[src/rtl/cache_ctrl_pkg.sv]
`default_nettype none
// ============================================================================
// Module      : cache_ctrl_pkg
// Description : Shared types and constants for the cache miss/refill controller.
// Revision    : 1.0 - initial release
// ============================================================================
package cache_ctrl_pkg;

  localparam int c_AW_DEFAULT = 16;
  localparam int c_DW_DEFAULT = 16;
  localparam int c_CW_DEFAULT = 16;

  // Address split used by the cache: [15:8] tag, [7:0] index
  localparam int c_TAG_MSB = 15;
  localparam int c_TAG_LSB = 8;
  localparam int c_IDX_MSB = 7;
  localparam int c_IDX_LSB = 0;

  typedef enum logic [2:0] {
    ST_IDLE   = 3'd0,
    ST_LOOKUP = 3'd1,
    ST_MEM_RD = 3'd2,
    ST_FILL   = 3'd3,
    ST_RESP   = 3'd4,
    ST_MEM_WR = 3'd5
  } state_t;

endpackage
`default_nettype wire

[src/rtl/cache_ctrl_sat.sv]
`default_nettype none
// ============================================================================
// Module      : sat_counter
// Description : Event counter that sticks at its all-ones value.
// Revision    : 1.0 - initial release
// ============================================================================
module sat_counter #(
  parameter int CW = 16
) (
  input  logic          clk,
  input  logic          rst,
  input  logic          inc,
  output logic [CW-1:0] count
);

  logic [CW-1:0] r_count;

  always_ff @(posedge clk) begin
    if (rst) begin
      r_count <= '0;
    end else if (inc && (r_count != {CW{1'b1}})) begin
      r_count <= r_count + {{(CW-1){1'b0}}, 1'b1};
    end
  end

  assign count = r_count;

endmodule
`default_nettype wire

[src/rtl/cache_ctrl.sv]
`default_nettype none
// ============================================================================
// Module      : cache_ctrl
// Description : Miss/refill controller between the CPU memory stage and the
//               2-way cache; write-through stores, load refill from memory.
// Revision    : 1.0 - initial release
// ============================================================================
module cache_ctrl
  import cache_ctrl_pkg::*;
#(
  parameter int AW = c_AW_DEFAULT,
  parameter int DW = c_DW_DEFAULT,
  parameter int CW = c_CW_DEFAULT
) (
  input  logic          clk,
  input  logic          rst,
  input  logic          cpu_req,
  input  logic          cpu_we,
  input  logic [AW-1:0] cpu_addr,
  input  logic [DW-1:0] cpu_wdata,
  output logic [DW-1:0] cpu_rdata,
  output logic          cpu_done,
  output logic [AW-1:0] cache_addr,
  output logic [DW-1:0] cache_wdata,
  output logic          cache_wcmd,
  input  logic [DW-1:0] cache_rdata,
  input  logic          cache_hit,
  output logic          mem_req,
  output logic          mem_we,
  output logic [AW-1:0] mem_addr,
  output logic [DW-1:0] mem_wdata,
  input  logic [DW-1:0] mem_rdata,
  input  logic          mem_ack,
  output logic [CW-1:0] hit_cnt,
  output logic [CW-1:0] miss_cnt
);

  state_t        r_state;
  state_t        w_next;
  logic [AW-1:0] r_addr;
  logic [DW-1:0] r_data;
  logic          w_start;
  logic          w_hit_inc;
  logic          w_miss_inc;

  // The completion cycle itself never restarts an access, so a CPU that
  // drops cpu_req on seeing cpu_done is not retriggered.
  assign w_start = cpu_req && !cpu_done;

  always_ff @(posedge clk) begin
    if (rst) r_state <= ST_IDLE;
    else     r_state <= w_next;
  end

  always_comb begin
    w_next     = r_state;
    w_hit_inc  = 1'b0;
    w_miss_inc = 1'b0;
    case (r_state)
      ST_IDLE:   if (w_start) w_next = cpu_we ? ST_MEM_WR : ST_LOOKUP;
      ST_LOOKUP: begin
        w_next     = cache_hit ? ST_IDLE : ST_MEM_RD;
        w_hit_inc  = cache_hit;
        w_miss_inc = !cache_hit;
      end
      ST_MEM_RD: if (mem_ack) w_next = ST_FILL;
      ST_FILL:   w_next = ST_RESP;
      ST_RESP:   w_next = ST_IDLE;
      ST_MEM_WR: if (mem_ack) w_next = ST_IDLE;
      default:   w_next = ST_IDLE;
    endcase
  end

  always_ff @(posedge clk) begin
    if (rst) begin
      r_addr      <= '0;
      r_data      <= '0;
      cpu_rdata   <= '0;
      cpu_done    <= 1'b0;
      cache_addr  <= '0;
      cache_wdata <= '0;
      cache_wcmd  <= 1'b0;
      mem_req     <= 1'b0;
      mem_we      <= 1'b0;
      mem_addr    <= '0;
      mem_wdata   <= '0;
    end else begin
      cache_wcmd <= 1'b0;
      cpu_done   <= 1'b0;
      case (r_state)
        ST_IDLE: begin
          if (w_start) begin
            r_addr     <= cpu_addr;
            cache_addr <= cpu_addr;
            if (cpu_we) begin
              cache_wdata <= cpu_wdata;
              cache_wcmd  <= 1'b1;
              mem_req     <= 1'b1;
              mem_we      <= 1'b1;
              mem_addr    <= cpu_addr;
              mem_wdata   <= cpu_wdata;
            end
          end
        end
        ST_LOOKUP: begin
          if (cache_hit) begin
            cpu_rdata <= cache_rdata;
            cpu_done  <= 1'b1;
          end else begin
            mem_req  <= 1'b1;
            mem_we   <= 1'b0;
            mem_addr <= r_addr;
          end
        end
        ST_MEM_RD: begin
          if (mem_ack) begin
            r_data      <= mem_rdata;
            mem_req     <= 1'b0;
            cache_wdata <= mem_rdata;
            cache_wcmd  <= 1'b1;
          end
        end
        ST_FILL: begin
          cpu_rdata <= r_data;
          cpu_done  <= 1'b1;
        end
        ST_MEM_WR: begin
          if (mem_ack) begin
            mem_req  <= 1'b0;
            mem_we   <= 1'b0;
            cpu_done <= 1'b1;
          end
        end
        default: ;
      endcase
    end
  end

  sat_counter #(.CW(CW)) u_hit_cnt (
    .clk   (clk),
    .rst   (rst),
    .inc   (w_hit_inc),
    .count (hit_cnt)
  );

  sat_counter #(.CW(CW)) u_miss_cnt (
    .clk   (clk),
    .rst   (rst),
    .inc   (w_miss_inc),
    .count (miss_cnt)
  );

endmodule
`default_nettype wire

[config.mk]
export PLATFORM = ihp-sg13g2
export DESIGN_NAME = cache_ctrl
export DESIGN_NICKNAME = d
export VERILOG_FILES = /design/src/rtl/cache_ctrl_pkg.sv /design/src/rtl/cache_ctrl_sat.sv /design/src/rtl/cache_ctrl.sv
export SDC_FILE = /design/constraint.sdc
export NUM_CORES = 1
export LEC_CHECK = 0
export CAP_MARGIN = 20
export CORE_MARGIN = 20
export CORE_UTILIZATION = 28
export CTS_CLUSTER_DIAMETER = 100
export DETAILED_ROUTE_END_ITERATION = 10
export DONT_BUFFER_PORTS = 1
export GPL_ROUTABILITY_DRIVEN = 0
export PLACE_DENSITY = 0.42
export SLEW_MARGIN = 5
export SYNTH_ARGS = -nofsm -noshare
export SYNTH_HDL_FRONTEND = slang
export SYNTH_SLANG_ARGS = --single-unit
[constraint.sdc]
create_clock -name clk -period 1.7 [get_ports clk]
set_clock_uncertainty 0.05 [all_clocks]
set_input_delay 0.085 -clock clk [delete_from_list [all_inputs] [get_ports clk]]
set_output_delay 0.085 -clock clk [all_outputs]
set_load 0.03 [all_outputs]
After elaboration in Yosys (flattened, before gate mapping)
Index checks and enable logic that the tools add are counted.

Reduce and logical (&&, ||, !) cells: 21. Bitwise gates (word level): 0. $add $sub $neg: 2. $lt $le $gt $ge: 0. Shift operators: 0. Mux-type cells: 31. $mul: 0. Eq/ne operators: 13. Divide/modulo/power cells: 0.

Operator list (number): two-way mux 16 bit (7); case mux 16 bit (2 select lines) (3); adder 16 x 1 -> 16 bit (second input constant) (2); inequality test 16 bit (second input constant) (2); case mux 3 bit (5 select lines) (1); two-way mux 3 bit (4); inequality test 2 bit (second input constant) (6); two-way mux 1 bit (11); AND reduction 5 bit (2); case mux 1 bit (3 select lines) (3); AND reduction 4 bit (2); == test 3 x 2 -> 1 bit (second input constant) (2); AND reduction 2 bit (3); AND reduction 3 bit (2); nonzero test 2 bit (3); nonzero test 3 bit (2); == test 3 x 1 -> 1 bit (second input constant) (1); == test 3 bit (second input constant) (1); logical AND 1 bit (3); logical NOT 3 bit (1); logical NOT 1 bit (2); two-way mux 2 bit (1); inequality test 2 x 1 -> 1 bit (second input constant) (1); case mux 1 bit (2 select lines) (1); OR reduction 2 bit (1).

Memory bits (read-only): 0. Memories kept: 0. Latch bits: 0. Input port bits: 70. Flip-flop bits (word level): 135. Memory bits (writable): 0. Output and inout bits: 116. Word-level logic and storage cells: 80.

Logic depth before layout (Yosys ltp)
Gate-level depths: netlist of the first run.

Word-level depth: 4. Depth in mapped cells: 8. Mapped depth without buffers: 4.

Hierarchy
From an unflattened synthesis of the first run, not the netlist that was laid out.

Cells, all modules: 745. Area, all modules: 12566.5 um2.

Modules (own cells, without submodules): cache_ctrl (instances 1, area each 9424.0 um2, cells each 553, seq. area each 5045.8 um2); sat_counter (instances 2, area each 1571.3 um2, cells each 96, seq. area each 783.8 um2).

Worst setup path after synthesis of the first run
Ideal clock, no wire load.

Path kind: register to register. Start: register u_hit_cnt.r_count[0], in the netlist u_hit_cnt.count[0]. End: register u_hit_cnt.r_count[7], in the netlist u_hit_cnt.count[7]. Arrival time: 1.162 ns. Period minus slack after synthesis: 1.334 ns. Data required time: 1.528 ns. Slack: 0.366 ns. Stages on the path, launching flop included: 6. Library setup time: 0.122 ns. Path through: dfrbpq_1 > nand4_1 > or2_2 > buf_4 > nor4_1 > mux2_1.

Word-level cells in the longest chain between the ends: 2. Elaborated cells between the ends (all ways): 3. Those cells by class: add/sub (1); eq/ne (1); reduce/logical (1).

RTL lines: start: declaration (line cache_ctrl_sat.sv:16) `logic [CW-1:0] r_count;`; start signal: assignment (line cache_ctrl_sat.sv:22) `r_count <= r_count + {{(CW-1){1'b0}}, 1'b1};`; branches (longest 2 deep; another with adder 16 x 1 -> 16 bit).

Parallel ways; which one is timed is not known. A chain may end at the register's enable or synchronous reset.

Worst setup path in the final report of the first run
Start: register u_miss_cnt.r_count[8], in the netlist u_miss_cnt.count[8]. End: register u_miss_cnt.r_count[10], in the netlist u_miss_cnt.count[10].

Word-level cells in the longest chain between the ends: 2. Elaborated cells between the ends (all ways): 3. Those cells by class: add/sub (1); eq/ne (1); reduce/logical (1).

RTL lines (line): start: declaration (cache_ctrl_sat.sv:16); start signal: assignment (cache_ctrl_sat.sv:22); branches (longest 2 deep; another with adder 16 x 1 -> 16 bit).

Parallel ways; which one is timed is not known.

==> flow_summary.ini, run 1 <==
[grt]
grt_pass1_vias = 6825
grt_max_degree = 152
grt_pass1_wl_mm = 51.6
gr-total-overflow = 0
grt_usage = 0.0707
antenna_found_initial = 0

[power_and_ir_drop]
leakage_nw = 1770
p_switching_mw = 1.85
power_per_cell_area_mw_per_mm2 = 537
seqPwrFrac = 0.502
netSwitchingFraction = 0.195
internal_power_mw = 7.62
p_clk_frac = 0.427
finalPower_mw = 9.47
vdd_drop_max_mv = 5.94
p_comb_frac = 0.071

[job]
cap_violations = 0

[sta]
fin_crit_sh = 0.957
tightest_slew_ns = 0.438
drv_fanout = 2
grt_setup_unrepaired = yes
drv_slew = 0
fmax_mhz = 615
hold_viol = 0
setup_viol = 0
max_slew_margin = 0.825
final.min_clock_period_ns = 1.63
fin_ws_ns = 0.0736
holdWs_ns = 0.00529

[synthesis]
synth_area_mm2 = 0.0128
yosys_warnings = 1
yosysTopAreaCell = dfrbpq_1
synth_top_area_frac = 0.517
synthTopCellsByArea = dfrbpq_1 (52%), a21oi_1 (6.7%), nand2_1 (6.2%)
syn_inst = 793
synth_seq_area_share = 0.517
ys_ff_latch = 135
synth.distinct_cells = 31
syn_area_per_cell_um2 = 16.1
ys.flop_type = dfrbpq_1

[floorplanning]
core_area_mm2 = 0.0444
start_util = 0.288
die_w_um = 254
die_area_mm2 = 0.0644
taps = 0
num_io_pins = 186
num_rows = 55
die_h_um = 254

[drt]
vias = 6578
wl_per_cell_um = 31.0
routed_via_density = 5.75
drc_errors = 0
finalWirelength_mm = 35.5
first_pass_iters = 4
drt_iter0_markers = 342
antenna_left = 0

[critical_path]
cp_data_arrival_time_ns = 1.82
rr_worst_depth = 5
critPathLaunchType = flop
r2r_end = u_miss_cnt.count[10]
worstSetupEndpointType = flop
crit_type = flop to flop
crit_path_max_fanout = 4
rrSetupSlack_ns = 0.07
reg2reg_from = u_miss_cnt.count[8]
critPathRequiredTime_ns = 1.90

[finish]
regArea_mm2 = 0.00662
final_common_cell = tiehi
area.growth.synth_to_final_pct = 37.8
num-fill-cells = 2827
final_util = 0.397
diodes = 0
layout_common_cells = tiehi (135), dfrbpq_1 (131), dlygate4sd3_1 (127)
drive_above_1_share = 0.0717
nets = 1209
multi_input_area_mm2 = 0.00536

[min_path]
hold_depth = 3
hold_start = cache_hit
hp-class = primary input to flop
hold_end = u_miss_cnt.count[2]

[clock_network]
numCtsBuffers = 49
clk_path_buf_depth = 3
tritoncts = built
cts.sinks = 135
htreeDepth = 5
cts_root_buf = buf_8
clk_latency_ns = 0.38
clkTransAtPathRegs_ns = 0.03

[outcome]
status = finished, violations left
violations = max-fanout violations

[placement]
hpwl_mm = 25.4
io_buffers = 0
dpl_worst_slack_ns = 0.179
## per-layer routing
| layer | vias up | track usage | wire length (µm) |
|---|---|---|---|
| Metal5 | - | 0 | 6 |
| Metal4 | 2 | 0.00161 | 610 |
| Metal3 | 98 | 0.121 | 17100 |
| Metal2 | 3002 | 0.165 | 17800 |
| Metal1 | 3476 | - | - |
## layout make-up
cell class                      instances  area share
Tie cell                              135      0.0555
Clock inverter                          7     0.00216
Inverter                               35      0.0108
Multi-Input combinational cell        547       0.304
Timing Repair Buffer                  236       0.167
Sequential cell                       135       0.375
Clock buffer                           49      0.0853
## power by group through the flow
| stage | registers, mW | clock network [mW] | logic (mW) |
|---|---|---|---|
| after floorplan | 4.74 | 0 | 0.388 |
| after global placement | 4.80 | 0 | 0.474 |
| after detailed placement | 4.80 | 0 | 0.473 |
| after CTS | 4.76 | 4.14 | 0.631 |
| after global routing | 4.78 | 4.31 | 0.751 |
| final | 4.76 | 4.04 | 0.672 |
## worst max-delay path: stages (launching register included)
cell           delay [ns]
dfrbpq_1             0.29
and4_1               0.23
nand3_1              0.17
nor4_1               0.21
mux2_1               0.20
dlygate4sd3_1        0.37
## cell usage after synthesis (16+ instances only)
library cell,count
nor2_1,55
nor3_1,83
inv_1,35
buf_1,44
and3_1,23
nand2_1,110
a21oi_1,94
nor2b_1,16
buf_2,23
and4_1,21
dfrbpq_1,135
nand3_1,29
o21ai_1,20
a221oi_1,38
mux2_1,16
## worst max path at each step
stage,from,end,slack (ns),cells after the start
floorplan,u_hit_cnt.count[0],u_hit_cnt.count[7],0.37,5
global placement,r_state[1],cpu_rdata[9],0.21,6
detailed placement,r_state[1],cpu_rdata[10],0.18,6
CTS,r_state[1],r_data[13],0.007,7
global route,u_miss_cnt.count[8],u_miss_cnt.count[11],-0.02,5
finish,u_miss_cnt.count[8],u_miss_cnt.count[10],0.07,5
## metrics by stage
step	TNS [ns]	cells	area, µm²
after detailed placement	0	952	13900
after global placement	0	952	13900
after CTS	0	1131	17400
final	0	1144	17600
after floorplan	0	927	13800
after global routing	-0.0163	1144	17600
## registers in the layout, indices dropped and copies added (netlist names)
| register | count |
|---|---|
| cache_wdata | 16 |
| cpu_rdata | 16 |
| mem_addr | 16 |
| mem_wdata | 16 |
| r_addr | 16 |
| r_data | 16 |
| u_hit_cnt.count | 16 |
| u_miss_cnt.count | 16 |
| r_state | 3 |
| cache_wcmd | 1 |
| cpu_done | 1 |
| mem_req | 1 |
| mem_we | 1 |
## what timing repair did
item                                    in CTS  in global routing
endpoints found under the hold margin      135                 88
setup buffers                                0                  8
resized for setup                            0                 12
endpoints found under the setup margin       0                 19
hold buffers                               123                  5
## logic make-up after synthesis
kind of cell / synth area share
and+or+nand+nor: 0.267
DFF: 0.517
AOI/OAI and AO/OA: 0.127
other: 0.000567
muxes: 0.0227
buffers and inverters: 0.0659
No activity file was read; power rests on OpenSTA's default activity.
==> run 2: changes to the inputs <==
CORE_MARGIN = 18   (was 20)
SYNTH_HIERARCHICAL = 1   (was unset)
==> run 2 against run 1 <==
Net effect: the flow still finishes with violations (max-fanout violations); die area decreased by 4.6%; global-route usage is essentially flat; wire length fell by 2.9%; count of clock-buffer cells in the layout unchanged; hold slack improved by 0.037 ns; non-clock buffer count decreased by 39; critical endpoint is now r_state[0]; largest power group unchanged.
==> flow_summary.ini, run 2 <==
[critical_path]
slowest_stage = dlygate4sd3_1
critPathRequiredTime_ns = 1.90
cpLargestDelayFamily = buffers and inverters
worstSetupEndpointType = flop
r2r_end = r_state[0]
rrSetupSlack_ns = 0.06
crit_type = flop to flop
cp_data_arrival_time_ns = 1.84
reg2reg_from = r_state[0]
critPathLaunchType = flop
crit_path_max_fanout = 8
cp_slowest_stage_delay_ns = 0.40
critPathBufInv = 3
crit_chain = buf_2 > nand3b_1 > nor2_1 > a21oi_1 > dlygate4sd3_1 > nor2_1 > dlygate4sd3_1
rr_worst_depth = 7

[placement]
hpwl_mm = 24.3
dpl_worst_slack_ns = 0.119
io_buffers = 0
placed_area_mm2 = 0.0137

[grt]
gr-total-overflow = 0
grt_use_metal3 = 0.126
grt_pass1_vias = 6456
grt_usage = 0.0710
top_usage_layer = Metal2
metal2_usage = 0.158
grt_pass1_wl_mm = 48.9
antenna_found_initial = 0
grt_max_degree = 129
use_metal4 = 0.00248

[sta]
fmax_mhz = 609
max_slew_margin = 0.681
holdWs_ns = 0.0425
drv_slew = 0
tightest_slew_ns = 0.799
hold_viol = 0
setup_viol = 0
final.min_clock_period_ns = 1.64
drv_fanout = 5
fin_ws_ns = 0.0575
fin_crit_sh = 0.966

[synthesis]
yosysTopAreaCell = dfrbpq_1
synth_top_area_frac = 0.526
syn_inst = 745
yosys_warnings = 5
syn_area_per_cell_um2 = 16.9
synth_seq_area_share = 0.526
synth_area_mm2 = 0.0126
synth_common_cells = dfrbpq_1 (135), nand2_1 (95), nor2_1 (87)
ys.flop_type = dfrbpq_1
yosysMostFrequentCell = dfrbpq_1
ys_ff_latch = 135
synthTopCellsByArea = dfrbpq_1 (53%), a21oi_1 (6.0%), nand2_1 (5.5%)
synth.distinct_cells = 32

[power_and_ir_drop]
p_clk_frac = 0.429
seqPwrFrac = 0.505
leakage_nw = 1770
p_switching_mw = 1.83
internal_power_mw = 7.62
finalPower_mw = 9.44
p_comb_frac = 0.067
power_per_cell_area_mw_per_mm2 = 554
netSwitchingFraction = 0.193
vdd_drop_max_mv = 6.43

[finish]
nets = 1140
layout_common_cells = dfrbpq_1 (135), tiehi (135), dlygate4sd3_1 (104)
area.growth.synth_to_final_pct = 35.7
final_area_mm2 = 0.0170
drive_above_1_share = 0.0940
diodes = 0

[drt]
drt_iter0_markers = 226
routed_via_density = 5.79
finalWirelength_mm = 34.5
first_pass_iters = 4
drc_errors = 0
wl_per_cell_um = 32.1
antenna_left = 0
vias = 6221

[min_path]
hold_end = mem_wdata[15]
hp-class = primary input to flop
hold_start = cpu_we
hold_depth = 5

[clock_network]
tritoncts = built
numCtsBuffers = 49
clk_latency_ns = 0.37
clkTransAtPathRegs_ns = 0.03
htreeDepth = 5
cts_root_buf = buf_8
cts.sinks = 135
clk_path_buf_depth = 3

[floorplanning]
die_w_um = 248
num_rows = 55
core_area_mm2 = 0.0439
num_io_pins = 186
die_area_mm2 = 0.0614
taps = 0
die_h_um = 248
start_util = 0.286

[outcome]
violations = max-fanout violations
status = finished, violations left

[job]
cap_violations = 0
[run 2: changes by cell type in the layout (fill, tap and decap cells not counted), sizes merged, moves of 14 or more]
cell         delta
and4           -15
buf            -16
dlygate4sd3    -23
inv            -19
nand3          -14
nor2           +33
nor3           -54
o21ai          +18
or3            +18
[run 2: per-layer routing]
metal / wire length [µm] / share of wire
Metal2: 17100 / 0.50
Metal4: 462 / 0.013
Metal3: 16900 / 0.49
Metal5: 0 / 0
[run 2: worst min-delay path, cell delays in order]
cell     delay [ns]
inv_1          0.05
nor4_2         0.06
buf_2          0.11
nand2_1        0.05
a21oi_1        0.06
[run 2: cell families (layout without fill, tap and decap cells)]
logic type      after synthesis  after routing  share of synthesized area
compound gates              166            166                      0.139
buf+inv                      71            269                     0.0500
flops                       135            135                      0.526
mux                          22             22                     0.0318
other cells                   3            135                    0.00173
simple gates                348            348                      0.251
[run 2: repair_timing]
action                                  in CTS  in global routing
resized for setup                            0                  7
endpoints found under the setup margin       0                 16
endpoints found under the hold margin      126                 38
setup buffers                                0                  4
hold buffers                                82                 24
[run 2: power groups by stage]
| stage | Clock (mW) | Sequential, mW | Combinational (mW) |
|---|---|---|---|
| 5_1_grt | 4.31 | 4.79 | 0.702 |
| 3_3_place_gp | 0 | 4.81 | 0.416 |
| 6_report | 4.05 | 4.77 | 0.631 |
| 4_1_cts | 4.14 | 4.78 | 0.547 |
| 2_1_floorplan | 0 | 4.75 | 0.359 |
| 3_5_place_dp | 0 | 4.81 | 0.414 |
[run 2: area by class of cell]
type	count	area, µm²
Fill cell	2802	26900
Sequential cell	135	6610
Clock buffer	49	1500
Timing Repair Buffer	197	2510
Multi-Input combinational cell	536	5320
Clock inverter	7	38.1
Tie cell	135	980
Inverter	16	87.1
[run 2: per-stage QoR]
stage / utilization / setup TNS, ns / std cells
2_1_floorplan: - / 0 / 877
3_3_place_gp: 0.311 / 0 / 909
3_5_place_dp: 0.311 / 0 / 909
4_1_cts: 0.377 / 0 / 1047
5_1_grt: 0.388 / -0.0231 / 1075
6_report: 0.388 / 0 / 1075
[run 2: worst max path at each step]
stage	startpoint	to	slack [ns]	cells after the start
detailed placement	r_state[2]	cache_wdata[8]	0.12	6
global route	cpu_done	r_state[0]	-0.02	6
CTS	r_state[2]	r_data[2]	0.01	8
floorplan	r_state[2]	u_hit_cnt/count[6]	0.25	8
finish	r_state[0]	r_state[0]	0.06	7
global placement	r_state[2]	cache_wdata[8]	0.11	6
==> run 3: changes to the inputs <==
ABC_AREA = 1   (was unset)
==> run 3 against run 2 <==
Net effect: the run still ends with max-fanout violations unresolved; critical path depth up 5; first-iteration DRC count up 1.3%; power up 9.2%; via count down 5.7%; sequential share of layout area up 1.9 points; register-to-register slack about the same; core utilization down 0.32 points; maximum frequency up 0.87%; setup slack better by 0.014 ns; final cell count up 3.6%.
==> flow_summary.ini, run 3 <==
[finish]
diodes = 0
final_area_mm2 = 0.0163
stdcell_count = 1114
layout_common_cells = a21oi_1 (175), tiehi (135), dfrbpq_1 (132)
final_util = 0.385
num-fill-cells = 2731
final_common_cell = a21oi_1
drive_above_1_share = 0.0844
area.growth.synth_to_final_pct = 35.0
nets = 1179

[drt]
drt_iter0_markers = 229
wl_per_cell_um = 26.5
antenna_left = 0
vias = 5867
routed_via_density = 5.27
drc_errors = 0
first_pass_iters = 4
finalWirelength_mm = 29.5

[grt]
grt_usage = 0.0659
gr-total-overflow = 0
antenna_found_initial = 0
grt_pass1_vias = 6050
grt_max_degree = 24
grt_pass1_wl_mm = 43.8

[critical_path]
critPathLaunchType = flop
worstSetupEndpointType = flop
crit_type = flop to flop
slowest_stage = dfrbpq_2
cpLargestDelayFamily = simple AND/OR/NAND/NOR gates
critPathBufInv = 3
crit_chain = nand2_2 > nor3_2 > nand4_1 > nor3_2 > nand3_1 > nor3_2 > nand3_1 > buf_2 > buf_8 > nand3_1 > buf_1 > a21oi_2
reg2reg_from = u_miss_cnt/count[1]
crit_path_max_fanout = 8
rrSetupSlack_ns = 0.07
r2r_end = u_miss_cnt/count[7]
critPathRequiredTime_ns = 1.90
rr_worst_depth = 12
cp_data_arrival_time_ns = 1.83
cp_slowest_stage_delay_ns = 0.18

[min_path]
hold_end = mem_req
hp-class = primary input to flop
hold_start = cpu_we
hold_depth = 7

[clock_network]
clk_path_buf_depth = 3
numCtsBuffers = 49
clkTransAtPathRegs_ns = 0.02
cts_root_buf = buf_8
clk_latency_ns = 0.37
htreeDepth = 5
tritoncts = built
cts.sinks = 135

[placement]
placed_area_mm2 = 0.0133
io_buffers = 0
hpwl_mm = 22.8
dpl_worst_slack_ns = 0.0309
dp.cells = 961

[synthesis]
yosysTopAreaCell = dfrbpq_1
yosysMostFrequentCell = a21oi_1
ys_ff_latch = 135
synth_common_cells = a21oi_1 (177), dfrbpq_1 (135), o21ai_1 (98)
synth_area_mm2 = 0.0120
synth_top_area_frac = 0.549
synth.distinct_cells = 25
syn_area_per_cell_um2 = 15.6
ys.flop_type = dfrbpq_1
synthTopCellsByArea = dfrbpq_1 (55%), a21oi_1 (13%), o21ai_1 (7.4%)
yosys_warnings = 5
syn_inst = 770
synth_seq_area_share = 0.549

[floorplanning]
die_area_mm2 = 0.0593
die_h_um = 243
start_util = 0.285
core_area_mm2 = 0.0422
num_rows = 54
die_w_um = 243
num_io_pins = 186
taps = 0

[sta]
fin_ws_ns = 0.0717
final.setup.tns_ns = 0
grt_setup_unrepaired = yes
drv_slew = 0
fin_crit_sh = 0.958
setup_viol = 0
drv_fanout = 1
final.min_clock_period_ns = 1.63
tightest_slew_ns = 0.266
fmax_mhz = 614
hold_viol = 0
max_slew_margin = 0.894

[outcome]
violations = max-fanout violations
status = finished, violations left

[power_and_ir_drop]
power_per_cell_area_mw_per_mm2 = 634
vdd_drop_max_mv = 9.01
leakage_nw = 1700

[job]
cap_violations = 0
-- run 3: logic make-up after synthesis --
| family | after synthesis | synth area share |
|---|---|---|
| AO/OA/AOI/OAI | 276 | 0.208 |
| AND/OR/NAND/NOR | 204 | 0.142 |
| buffers and inverters | 144 | 0.0895 |
| flip-flops | 135 | 0.549 |
| XOR/XNOR | 8 | 0.00964 |
| other | 3 | 0.00181 |
-- run 3: final cells by class --
| class | count | area [µm²] | share of cell area |
|---|---|---|---|
| Sequential cell | 135 | 6620 | 0.407 |
| Multi-Input combinational cell | 488 | 4380 | 0.269 |
| Inverter | 96 | 532 | 0.0327 |
| Tie cell | 135 | 980 | 0.0602 |
| Timing Repair Buffer | 204 | 2210 | 0.136 |
| Clock inverter | 7 | 38.1 | 0.00234 |
| Clock buffer | 49 | 1500 | 0.0925 |
-- run 3: worst max path at each step --
| stage | from | end | slack [ns] | cells past startpoint |
|---|---|---|---|---|
| floorplan | u_hit_cnt/count[0] | u_hit_cnt/count[0] | 0.16 | 12 |
| global placement | u_miss_cnt/count[1] | u_miss_cnt/count[3] | 0.13 | 11 |
| detailed placement | u_miss_cnt/count[1] | u_miss_cnt/count[3] | 0.03 | 11 |
| CTS | u_miss_cnt/count[1] | u_miss_cnt/count[3] | 0.02 | 11 |
| global route | u_miss_cnt/count[1] | u_miss_cnt/count[7] | -0.09 | 12 |
| finish | u_miss_cnt/count[1] | u_miss_cnt/count[7] | 0.07 | 12 |
-- run 3: stage by stage --
step / hold slack [ns] / power [mW]
2_1_floorplan: 0.0877 / 5.94
3_3_place_gp: 0.101 / 6.22
3_5_place_dp: 0.104 / 6.22
4_1_cts: 0.0217 / 10.4
5_1_grt: 0.0732 / 10.8
6_report: 0.0411 / 10.3
-- run 3: per-layer routing --
layer | GRT usage | vias up | wire length (µm) | part of all wire
Metal1 | - | 3214 | - | -
Metal2 | 0.156 | 2623 | 15600 | 0.53
Metal3 | 0.112 | 30 | 13700 | 0.47
Metal4 | 0 | 0 | 129 | 0.0044
Metal5 | 0 | - | 0 | 0
-- run 3: timing repair --
item                       in CTS  in global routing
setup endpoints to repair       0                 37
hold endpoints to repair      134                  0
setup buffers                   0                 23
resized for setup               0                 27
hold buffers                   70                  0
-- run 3: report_power, final --
| part | internal, mW | switching, mW | total, mW |
|---|---|---|---|
| clock network | 2.80 | 1.20 | 4.00 |
| registers | 4.83 | 0.499 | 5.33 |
| logic | 0.389 | 0.601 | 0.991 |
-- run 3: worst register-to-register path: cells and delay by family (launching register included) --
family | cells | stage delay (ns)
AOI/OAI and AO/OA | 1 | 0.05
buffers and inverters | 3 | 0.30
DFF | 1 | 0.18
and+or+nand+nor | 8 | 0.93
